File: config.mk
export PLATFORM = ihp-sg13g2
export DESIGN_NAME = alu_logic_result_stage
export DESIGN_NICKNAME = d
export VERILOG_FILES = /design/src/rtl/alu_logic_result_stage.sv
export SDC_FILE = /design/constraint.sdc
export NUM_CORES = 1
export LEC_CHECK = 0
export ABC_AREA = 1
export BUFFER_PORTS_ARGS = -buffer_cell sg13g2_buf_4
export CORE_AREA = 18 18 139 142
export CTS_CLUSTER_SIZE = 4
export DETAILED_ROUTE_END_ITERATION = 8
export DIE_AREA = 0 0 157 160
export GPL_TIMING_DRIVEN = 0
export SKIP_LAST_GASP = 1
export SLEW_MARGIN = 30
export SYNTH_ARGS = -nofsm -noshare
export SYNTH_HDL_FRONTEND = slang
export SYNTH_SLANG_ARGS = --single-unit
File: constraint.sdc
create_clock -name clk -period 3.25 [get_ports clk]
set_input_delay 0.1625 -clock clk [delete_from_list [all_inputs] [get_ports clk]]
set_output_delay 0.1625 -clock clk [all_outputs]
set_load 0.005 [all_outputs]
File: src/rtl/alu_logic_result_stage.sv
// Result stage behind the ALU XOR/XNOR units: selects the per-op result, derives
// zero/parity/popcount flags and buffers everything in a small first-word-fall-through FIFO.
module alu_logic_result_stage #(
  parameter int unsigned WIDTH = 16,
  parameter int unsigned DEPTH = 2
) (
  input  logic                         clk,
  input  logic                         rst_n,
  input  logic                         in_valid,
  output logic                         in_ready,
  input  logic                         op_sel,
  input  logic [WIDTH-1:0]             xor_in,
  input  logic [WIDTH-1:0]             xnor_in,
  output logic                         out_valid,
  input  logic                         out_ready,
  output logic [WIDTH-1:0]             out_data,
  output logic                         out_zero,
  output logic                         out_parity,
  output logic [$clog2(WIDTH+1)-1:0]   out_ones,
  output logic [$clog2(DEPTH+1)-1:0]   count,
  output logic                         overflow_err,
  input  logic                         err_clr
);

  localparam int unsigned ONES_W = $clog2(WIDTH + 1);
  localparam int unsigned CNT_W  = $clog2(DEPTH + 1);
  localparam int unsigned PTR_W  = (DEPTH > 1) ? $clog2(DEPTH) : 1;

  logic [WIDTH-1:0]  data_mem   [DEPTH];
  logic              zero_mem   [DEPTH];
  logic              parity_mem [DEPTH];
  logic [ONES_W-1:0] ones_mem   [DEPTH];

  logic [PTR_W-1:0]  wr_ptr;
  logic [PTR_W-1:0]  rd_ptr;
  logic [CNT_W-1:0]  count_q;
  logic              err_q;

  logic [WIDTH-1:0]  sel_data;
  logic              sel_zero;
  logic              sel_parity;
  logic [ONES_W-1:0] sel_ones;
  logic              push;
  logic              pop;

  // Flags are derived once at push time and travel with the entry.
  always_comb begin
    sel_data = op_sel ? xnor_in : xor_in;
    sel_ones = '0;
    for (int unsigned i = 0; i < WIDTH; i++) begin
      sel_ones = sel_ones + ONES_W'(sel_data[i]);
    end
    sel_parity = ^sel_data;
    sel_zero   = (sel_ones == '0);
  end

  // Ready depends on occupancy only, so a full buffer refuses a push even during a pop.
  always_comb begin
    in_ready  = (count_q < CNT_W'(DEPTH));
    out_valid = (count_q != '0);
    push      = in_valid & in_ready;
    pop       = out_valid & out_ready;
  end

  always_comb begin
    out_data   = '0;
    out_zero   = 1'b0;
    out_parity = 1'b0;
    out_ones   = '0;
    if (out_valid) begin
      out_data   = data_mem[rd_ptr];
      out_zero   = zero_mem[rd_ptr];
      out_parity = parity_mem[rd_ptr];
      out_ones   = ones_mem[rd_ptr];
    end
  end

  always_comb begin
    count        = count_q;
    overflow_err = err_q;
  end

  always_ff @(posedge clk) begin
    if (push) begin
      data_mem[wr_ptr]   <= sel_data;
      zero_mem[wr_ptr]   <= sel_zero;
      parity_mem[wr_ptr] <= sel_parity;
      ones_mem[wr_ptr]   <= sel_ones;
    end
  end

  always_ff @(posedge clk or negedge rst_n) begin
    if (!rst_n) begin
      wr_ptr  <= '0;
      rd_ptr  <= '0;
      count_q <= '0;
    end else begin
      if (push) begin
        wr_ptr <= wr_ptr + PTR_W'(1);
      end
      if (pop) begin
        rd_ptr <= rd_ptr + PTR_W'(1);
      end
      if (push && !pop) begin
        count_q <= count_q + CNT_W'(1);
      end else if (pop && !push) begin
        count_q <= count_q - CNT_W'(1);
      end
    end
  end

  // A new violation takes priority over a clear issued in the same cycle.
  always_ff @(posedge clk or negedge rst_n) begin
    if (!rst_n) begin
      err_q <= 1'b0;
    end else if (in_valid && !in_ready) begin
      err_q <= 1'b1;
    end else if (err_clr) begin
      err_q <= 1'b0;
    end
  end

endmodule
* Word level (Yosys, flattened, before mapping)
Memory sizes are Yosys's and may differ from the RTL's. Index checks and enable logic that the tools add are counted.
Storage, ports and cells: input bits 38, memories kept 4, register bits after elaboration 5, output and inout bits 28, RAM bits 46, logic and storage cells 52
Operators by class: reduce and logical (&&, ||, !) cells 11, bitwise gates (word level) 2, $add $sub $neg 19, $lt $le $gt $ge 1, mux-type cells 11
Memories:
- data_mem | depth 2, bits a word 16, rd ports 1, clocked after Yosys merged registers in 0, wr ports 1, RTL line 29 | logic [WIDTH-1:0] data_mem [DEPTH];
- ones_mem | depth 2, bits a word 5, rd ports 1, clocked after Yosys merged registers in 0, wr ports 1, RTL line 32 | logic [ONES_W-1:0] ones_mem [DEPTH];
- parity_mem | depth 2, bits a word 1, rd ports 1, clocked after Yosys merged registers in 0, wr ports 1, RTL line 31 | logic parity_mem [DEPTH];
- zero_mem | depth 2, bits a word 1, rd ports 1, clocked after Yosys merged registers in 0, wr ports 1, RTL line 30 | logic zero_mem [DEPTH];
Operators with widths (count):
- adder 5 x 1 -> 5 bit | 11
- two-way mux 16 bit | 2
- XOR reduction 16 bit | 1
- two-way mux 1 bit | 6
- nonzero test 2 bit | 3
- adder 4 x 1 -> 5 bit | 1
- logical NOT 5 bit | 1
- two-way mux 5 bit | 1
- adder 3 x 1 -> 4 bit | 1
- two-way mux 2 bit | 2
- adder 2 x 1 -> 3 bit | 1
- logical AND 1 bit | 3
- logical NOT 1 bit | 3
- adder 1 bit (second input constant) | 2
- adder 1 x 1 -> 2 bit | 1
- adder 2 x 1 -> 2 bit (second input constant) | 1
- AND 1 bit | 2
- < comparator 2 bit (second input constant) | 1
- subtractor 2 x 1 -> 2 bit (second input constant) | 1

* Depth between registers and ports, before layout
Gate-level depths: netlist (run 1).
depth in word-level cells 17, gate-level depth with buffers 24, gate-level depth less buffers 24

* Worst setup path before layout (run 1)
Ideal clock, no wire load.
path type input to register, start input port op_sel, end memory ones_mem[0][3] (netlist name), data required time 3129 ps, buffers on the path 2, arrival 1843 ps, library setup time 121 ps, slack 1287 ps, cell stages on the path 16, cells stage by stage buf_16 buf_16 o21ai_1 xnor2_1 xnor2_1 nand3_1 nand3_1 nand2_2 nand2_1 nand3_1 nand3_1 nand3_1 o21ai_1 nand3_1 nand3_1 nand2_1
Between the ends: word-level cells in the longest chain between the ends 16
Ends and longest elaborated chain:
- start: declaration | RTL line 11 | input logic op_sel,
- two-way mux 16 bit (*) | RTL line 48 | sel_data = op_sel ? xnor_in : xor_in;
- adder 1 x 1 -> 2 bit | RTL line 51 | sel_ones = sel_ones + ONES_W'(sel_data[i]);
- adder 2 x 1 -> 3 bit | RTL line 51
- adder 3 x 1 -> 4 bit | RTL line 51
- adder 4 x 1 -> 5 bit | RTL line 51
- adder 5 x 1 -> 5 bit (10 in a row) | RTL line 51
- adder 5 x 1 -> 5 bit (*) | RTL line 51
- end: declaration | RTL line 32
Mark *: on every way between the ends. The rest lies on a longest branch, timed or not.

* Worst setup path after layout (run 1)
Same ends and word-level chain as after synthesis.

==> results of run 1 <==
cells in the final DEF, fill, tap and decap left out:
cell type  instances
buf_4             74
tiehi             44
nand3b_1           1
nor2_1            43
inv_1             64
nand3_1           25
or2_1              1
buf_1             35
nor2b_1            1
a21oi_1           47
and2_1             1
mux2_1             6
xor2_1             7
o21ai_1           45
nand2_2            3
nand2_1           77
xnor2_1            7
dfrbpq_1          49
nand2b_1          22
buf_16             2
cells in the mapped netlist (all sizes together), types with 6 or more instances:
cell    instances  area, um^2
nor2           43         312
dfrbpq         49        2400
nand2b         22         200
a21oi          47         426
xor2            7         102
inv            57         310
buf            19         214
o21ai          45         408
mux2            6         109
nand2          80         591
nand3          25         227
xnor2           7         102
registers in the layout (all words and copies together), names as in the netlist:
register      count
ones_mem         10
overflow_err      1
data_mem         32
zero_mem          2
wr_ptr            1
rd_ptr            1
count             2
power breakdown:
group,internal [uW],switching (uW)
sequential,1210,92.1
clock,109,137
combinational,535,595
total,1850,824
kinds of logic after synthesis:
logic type / count (synthesis) / synth area share, %
flip-flops: 49 / 44.1
multiplexers: 6 / 2.00
AO/OA/AOI/OAI: 92 / 15.3
XOR/XNOR: 14 / 3.73
AND/OR/NAND/NOR: 174 / 25.1
buffers and inverters: 76 / 9.62
other: 1 / 0.133
worst max path at each step:
stage | from | to
after floorplan | op_sel | ones_mem[0][3]
after global placement | op_sel | ones_mem[1][3]
after detailed placement | op_sel | ones_mem[0][3]
after CTS | op_sel | ones_mem[0][3]
after global routing | op_sel | ones_mem[0][3]
final | op_sel | ones_mem[0][3]
worst max-delay path, cell delays in order:
cell and delay, ps:
buf_4 80, buf_16 70, buf_1 160, buf_16 120, buf_1 140, o21ai_1 300
xnor2_1 220, xnor2_1 170, nand3_1 120, nand3_1 110, nand2_2 80, nand2_1 40
nand3_1 120, nand3_1 100, nand3_1 140, o21ai_1 240, nand3_1 280, nand3_1 100
nand2_1 50
final cells by class:
class                           count  area share (%)
Buffer                             19            3.06
Clock buffer                        9            1.87
Inverter                           57            4.43
Tie cell                           44            4.56
Sequential cell                    49            34.3
Multi-Input combinational cell    286            35.9
Clock inverter                      7           0.544
Timing Repair Buffer               83            15.3
layer usage:
layer / vias to the layer above / track usage [%] / share of wire (%)
Metal1: 1581 / - / -
Metal2: 1192 / 16.0 / 52
Metal3: 47 / 10.8 / 45
Metal4: 0 / 0 / 2.3
Metal5: - / 0 / 0
metrics by stage:
step           hold slack (ps)  area (um^2)  setup WS, ps  total power [uW]  utilization, %
2_1_floorplan              260         5760          1290              1880               -
3_3_place_gp               278         6700           782              2390            46.0
3_5_place_dp               283         6830           322              2460            46.9
4_1_cts                    111         7000           538              2700            48.1
5_1_grt                   96.0         7000           179              2870            48.1
6_report                   115         7000           584              2670            48.1
==> impl_metrics.toml, run 1 <==
[run_status]
status = "complete, no violations"

[drt]
via_count = 2820
drt_iter0_markers = 113
routed_wl_um = 11700
dr_wl_metal4_um = 264
wl_per_cell_um = 21.1
wl_metal2_um = 6140
first_pass_iters = 4
detail-route-antenna-nets = 0
drc = 0
via_per_inst = 5.09
route.metal3.wl_um = 5300

[worst_hold_path]
worstHoldPathType = "input pin to asynchronous set/reset pin"

[timing]
drv_fanout = 0
fin_crit_sh_pct = 82.0
drv_slew = 0
min_period_ps = 2670
hold_viol = 0
worst_pin_slew_ps = 326
setup_viol = 0
fmax_mhz = 375
relSlewSlack_pct = 87.0
fin_skew_ps = 6.39
grt_setup_unrepaired = "no"
finalSetupTns_ps = 0

[layout]
instances_no_fill = 554
drive_above_1_share_pct = 14.3
multi_input_area_um2 = 2520
area_growth_pct = 28.5
final_nets = 587
antennaDiodeCount = 0
nFillCells = 896
layout.area.seq_um2 = 2400

[global_routing]
grt_use_total_pct = 6.57
gr-total-overflow = 0
antenna_found_initial = 0
grt_pass1_wl_um = 18500
grt_max_degree = 9
grt_pass1_vias = 2912

[setup_path]
arrival_ps = 2790
cp_max_fo = 8
startpoint_type = "input pin"
endpoint_kind = "register"
timing.rr.start = "count[1]"
rr_endpoint = "data_mem[1][13]"
critPathKind = "input pin to register"
crit_required_ps = 3370
r2r_setup_slack_ps = 1860
r2r_cells = 7

[placed_design]
io_buffers = 65
gp_congestion = 0.534
placed_cells = 538
dp_hpwl_um = 9770

[floorplan]
die_width_um = 157
num_tap_cells = 0
fp.dieH_um = 160
die_area_um2 = 25100
rows = 32
coreArea_um2 = 14600
initial_core_util_pct = 37.4
pin_count = 66

[yosys]
yosysWarnings = 1
synthCells = 412
seq_area_frac_synth_pct = 44.1
synth_ff_type = "dfrbpq_1"
postSynthAreaPerCell_um2 = 13.2
ys_types = 19
synthesis.area_um2 = 5450
ys_ff_latch = 49

[clock_network]
htree_levels = 3
clkLatencyLatePin_ps = 240
numCtsBuffers = 9
clock_path_buffers = 2
postCtsSetupBuffers = 0
cts_resized = 0
cts_hold_buf = 0
cts.sink_count = 49
cts.reportedPaths.clkPinSlew_ps = 50
cts-root-buf = "buf_4"
cts_tree = "done"

[power_and_ir_drop]
powerDensity_nw_per_um2 = 382
leakagePower_uw = 0.507
peakVddDrop_v = 0.00630

[job]
drv_cap = 0
(Power assumes the default switching activity.)
==> inputs of run 2 (changes only) <==
clock period = 2.64 ns   (was 3.25 ns; I/O delays follow)
==> run 2 against run 1 <==
Compared with the run above: clock-buffer cell count unchanged; sequential power up 23%; worst setup slack worse by 290 ps; hold slack worse by 30 ps; total power is 23% higher; combinational power up 24%; design area up 0.67%; clock power rose by 23%; register-to-register slack lost 600 ps; cell count increased by 0.90%.
==> impl_metrics.toml, run 2 (synthesis results as in run 1) <==
[layout]
largest_reg_flops = 32
antennaDiodeCount = 0
final_nets = 592
largest_register = "data_mem"
area_growth_pct = 29.4
drive_above_1_share_pct = 14.7
largestRegisters = "data_mem: 32 flops, ones_mem: 10 flops"
layout_commonest_cell = "nand2_1"
nFillCells = 894
final_cell_mix = "nand2_1, buf_4, inv_1, dfrbpq_1, a21oi_1"

[floorplan]
die_area_um2 = 25100
initial_core_util_pct = 37.4
coreArea_um2 = 14600
rows = 32
num_tap_cells = 0
pin_count = 66
fp.dieH_um = 160
die_width_um = 157

[global_routing]
grt_pass1_vias = 2930
grt_use_total_pct = 6.60
antenna_found_initial = 0
gr-total-overflow = 0
grt_max_degree = 9
grt_pass1_wl_um = 18600

[placed_design]
post-place-ws_ps = -257
dp_hpwl_um = 9770
gp_congestion = 0.534
io_buffers = 65

[timing]
grt_setup_unrepaired = "no"
fin_skew_ps = 4.23
relSlewSlack_pct = 86.9
finalSetupTns_ps = 0
drv_fanout = 0
min_period_ps = 2340
fin_crit_sh_pct = 88.8
fmax_mhz = 426
fin_ws_ps = 295
drv_slew = 0
setup_viol = 0
worst_pin_slew_ps = 328
hold_viol = 0

[drt]
routed_wl_um = 11900
wl_per_cell_um = 21.2
first_pass_iters = 4
detail-route-antenna-nets = 0
via_count = 2834
drt_iter0_markers = 110
via_per_inst = 5.07
drc = 0

[setup_path]
crit_start = "op_sel"
cp_max_fo = 8
crit_required_ps = 2760
arrival_ps = 2470
r2r_setup_slack_ps = 1260
endpoint_kind = "register"
critPathKind = "input pin to register"
startpoint_type = "input pin"
timing.rr.start = "count[1]"

[run_status]
status = "complete, no violations"

[power_and_ir_drop]
leakagePower_uw = 0.505
powerDensity_nw_per_um2 = 468
peakVddDrop_v = 0.00770

[clock_network]
cts.reportedPaths.clkPinSlew_ps = 50
cts_tree = "done"
cts-root-buf = "buf_4"
cts_hold_buf = 0
clkLatencyLatePin_ps = 240
htree_levels = 3
cts.sink_count = 49
numCtsBuffers = 9
clock_path_buffers = 2

[worst_hold_path]
worstHoldPathType = "input pin to asynchronous set/reset pin"

[job]
drv_cap = 0
[run 2: worst max-delay path, cell delays in order]
cell	delay, ps
buf_4	90
buf_16	70
buf_2	130
buf_16	100
buf_1	160
buf_1	140
buf_1	170
nor2_1	70
nand2b_1	140
inv_1	50
nand3_1	100
nand2_1	90
inv_1	70
nand3_1	50
nand3_1	120
nand3_1	100
nand3_1	140
o21ai_1	180
buf_2	130
nand2_1	50
nand2_1	60
nand3_1	80
nand2_1	40
[run 2: layer usage]
metal | routed length (um) | track usage, % | part of all wire [%] | up-vias
Metal4 | 312 | 0 | 2.6 | 0
Metal3 | 5330 | 10.8 | 45 | 38
Metal2 | 6240 | 16.1 | 53 | 1206
Metal1 | - | - | - | 1590
Metal5 | 0 | 0 | 0 | -
[run 2: worst paths after layout]
kind	to	depth (start not counted)
min reg2reg	data_mem[1][4]	2
max in group asynchronous	rd_ptr	1
min in group clk	overflow_err	3
max	ones_mem[0][3]	23
min	count[1]	1
max reg2reg	data_mem[1][13]	7
[run 2: area by class of cell]
cell class,instances,area (um^2),area share [%]
Sequential cell,49,2400,34.0
Timing Repair Buffer,88,1120,15.9
Tie cell,44,319,4.53
Buffer,19,214,3.04
Inverter,57,310,4.40
Multi-Input combinational cell,286,2520,35.7
Clock buffer,9,131,1.85
Clock inverter,7,38.1,0.540
[run 2: through the flow]
| step | std cells | total power (uW) | area [um^2] | utilization (%) | hold WS, ps |
|---|---|---|---|---|---|
| after detailed placement | 538 | 3020 | 6830 | 46.9 | 283 |
| after floorplan | 455 | 2320 | 5760 | - | 229 |
| final | 559 | 3300 | 7050 | 48.4 | 85.0 |
| after CTS | 556 | 3330 | 7030 | 48.2 | 80.2 |
| after global placement | 520 | 2940 | 6700 | 46.0 | 278 |
| after global routing | 559 | 3540 | 7050 | 48.4 | 65.5 |
[run 2: what timing repair did]
| item | in CTS | in global routing |
|---|---|---|
| setup buffers | 2 | 3 |
| pin swaps | 2 | 2 |
| resized for setup | 0 | 1 |
| setup endpoints to repair | 4 | 10 |
[run 2: where the power goes]
part	internal (uW)	switching, uW
sequential	1480	114
combinational	664	733
clock	134	169
total	2280	1010
==> inputs of run 3 (changes only) <==
PLACE_DENSITY = 0.64   (was not set)
==> run 3 against run 2 <==
Compared with the run above: core utilization about the same; design area increased by 0.10%; global-route usage decreased by 0.067 points; sequential power about the same; via count decreased by 0.25%; non-clock buffer count increased by 1; highest routed layer unchanged.
==> impl_metrics.toml, run 3 (synthesis results as in run 1) <==
[floorplan]
pin_count = 66
num_tap_cells = 0
die_area_um2 = 25100
rows = 32
fp.dieH_um = 160
die_width_um = 157
coreArea_um2 = 14600
initial_core_util_pct = 37.4

[layout]
layout_commonest_cell = "nand2_1"
drive_above_1_share_pct = 14.6
nFillCells = 921
final_cell_mix = "nand2_1, buf_4, inv_1, dfrbpq_1, a21oi_1"
multi_input_area_um2 = 2520
final_nets = 593
area_growth_pct = 29.5
largestRegisters = "data_mem: 32 flops, ones_mem: 10 flops"
antennaDiodeCount = 0
largest_register = "data_mem"
layout.area.seq_um2 = 2400
largest_reg_flops = 32

[power_and_ir_drop]
p_sw_uw = 1020
peakVddDrop_v = 0.00673
pwr-share-seq_pct = 48.2
p_total_uw = 3310
combPwrFrac_pct = 42.6
clkPwrFrac_pct = 9.2
power.internal_uw = 2280
powerDensity_nw_per_um2 = 469
leakagePower_uw = 0.500
p_sw_share_pct = 30.9

[clock_network]
clkLatencyLatePin_ps = 230
cts_tree = "done"
cts-root-buf = "buf_4"
clock_path_buffers = 2
htree_levels = 3
cts_hold_buf = 0
cts.reportedPaths.clkPinSlew_ps = 50
numCtsBuffers = 9
cts.sink_count = 49

[setup_path]
crit_required_ps = 2760
slowest_delay_ps = 200
crit_slowest_cell = "xnor2_1"
cp_max_fo = 8
timing.rr.start = "count[1]"
critPathTopFamily = "simple AND/OR/NAND/NOR gates"
crit_chain = "buf_4, buf_16, buf_2, buf_16, buf_1, o21ai_1, xnor2_1, xnor2_1, nand3_1, nand3_1, nand2_2, nand2_1, nand3_1, nand3_1, nand3_1, o21ai_1, buf_1, nand3_1, buf_4, nand3_1, nand2_1"
critPathKind = "input pin to register"
arrival_ps = 2470
rr_endpoint = "data_mem[1][13]"
endpoint_kind = "register"
startpoint_type = "input pin"
path_buf_inv = 7
r2r_cells = 7
cpMostUsedCell = "nand3_1"
crit_start = "op_sel"
r2r_setup_slack_ps = 1280

[global_routing]
gr-total-overflow = 0
antenna_found_initial = 0
grt_pass1_wl_um = 18500
grt_max_degree = 9
grt_pass1_vias = 2926
grt_use_total_pct = 6.53

[timing]
holdWs_ps = 83.3
fin_skew_ps = 4.29
relSlewSlack_pct = 87.5
setup_viol = 0
drv_slew = 0
worst_pin_slew_ps = 314
grt_setup_unrepaired = "no"
fmax_mhz = 426
drv_fanout = 0
hold_viol = 0
min_period_ps = 2350
fin_crit_sh_pct = 88.8

[worst_hold_path]
hp-start = "in_valid"
worstHoldPathType = "input pin to register"
worstHoldEndpoint = "overflow_err"
holdPathStages = 3

[drt]
detail-route-antenna-nets = 0
via_per_inst = 5.05
wl_per_cell_um = 21.0
drt_iter0_markers = 118
first_pass_iters = 4
routed_wl_um = 11800
drc = 0
via_count = 2827

[job]
drv_cap = 0

[placed_design]
dp_hpwl_um = 9620
io_buffers = 65
gp_congestion = 0.534

[run_status]
status = "complete, no violations"
## run 3: cell types whose count changed in the layout (fill, tap and decap cells not counted)
cell / previous run / this run
buf_1: 37 / 38
## run 3: metrics by stage
step | util, % | setup TNS [ps] | instances | cell area (um^2) | worst slack, ps
after floorplan | - | 0 | 455 | 5760 | 707
after global placement | 46.0 | 0 | 520 | 6700 | 155
after detailed placement | 46.9 | -1680 | 538 | 6830 | -289
after CTS | 48.2 | 0 | 556 | 7020 | 93.9
after global routing | 48.4 | 0 | 560 | 7060 | 10.6
final | 48.4 | 0 | 560 | 7060 | 295
## run 3: power by group through the flow
stage	sequential, uW	combinational [uW]	clock, uW
CTS	1600	1430	311
finish	1600	1410	304
global placement	1600	1340	0
floorplan	1580	738	0
global route	1620	1590	343
detailed placement	1610	1410	0
## run 3: how the worst max path moves through the flow
stage,end,slack (ps),cells after the start
floorplan,ones_mem[0][3],710,16
global placement,ones_mem[1][3],150,17
detailed placement,ones_mem[1][3],-290,19
CTS,ones_mem[1][3],90,21
global route,zero_mem[1],10,24
finish,ones_mem[0][3],290,21
## run 3: timing repair
action / in CTS / in global routing
endpoints found under the setup margin: 4 / 8
gates resized for setup: 0 / 2
pin swaps: 2 / 2
setup buffers: 2 / 4
## run 3: cell type report
class | count | share of cell area, %
timing repair buffer | 89 | 16.0
buffer | 19 | 3.03
clock inverter | 7 | 0.540
multi-input combinational | 286 | 35.7
sequential | 49 | 34.0
inverter | 57 | 4.40
clock buffer | 9 | 1.85
tie | 44 | 4.52
## run 3: routing by layer
layer	wire length [um]	GRT usage (%)	share of wire (%)	vias to the layer above
Metal1	-	-	-	1588
Metal2	6460	16.2	55	1213
Metal3	5190	10.4	44	26
Metal4	119	0	1.0	0
Metal5	0	0	0	-
## run 3: tightest hold or removal path, delay by kind of cell
kind / cells / cell delay [ps]
compound gates: 1 / 60
buf+inv: 2 / 100
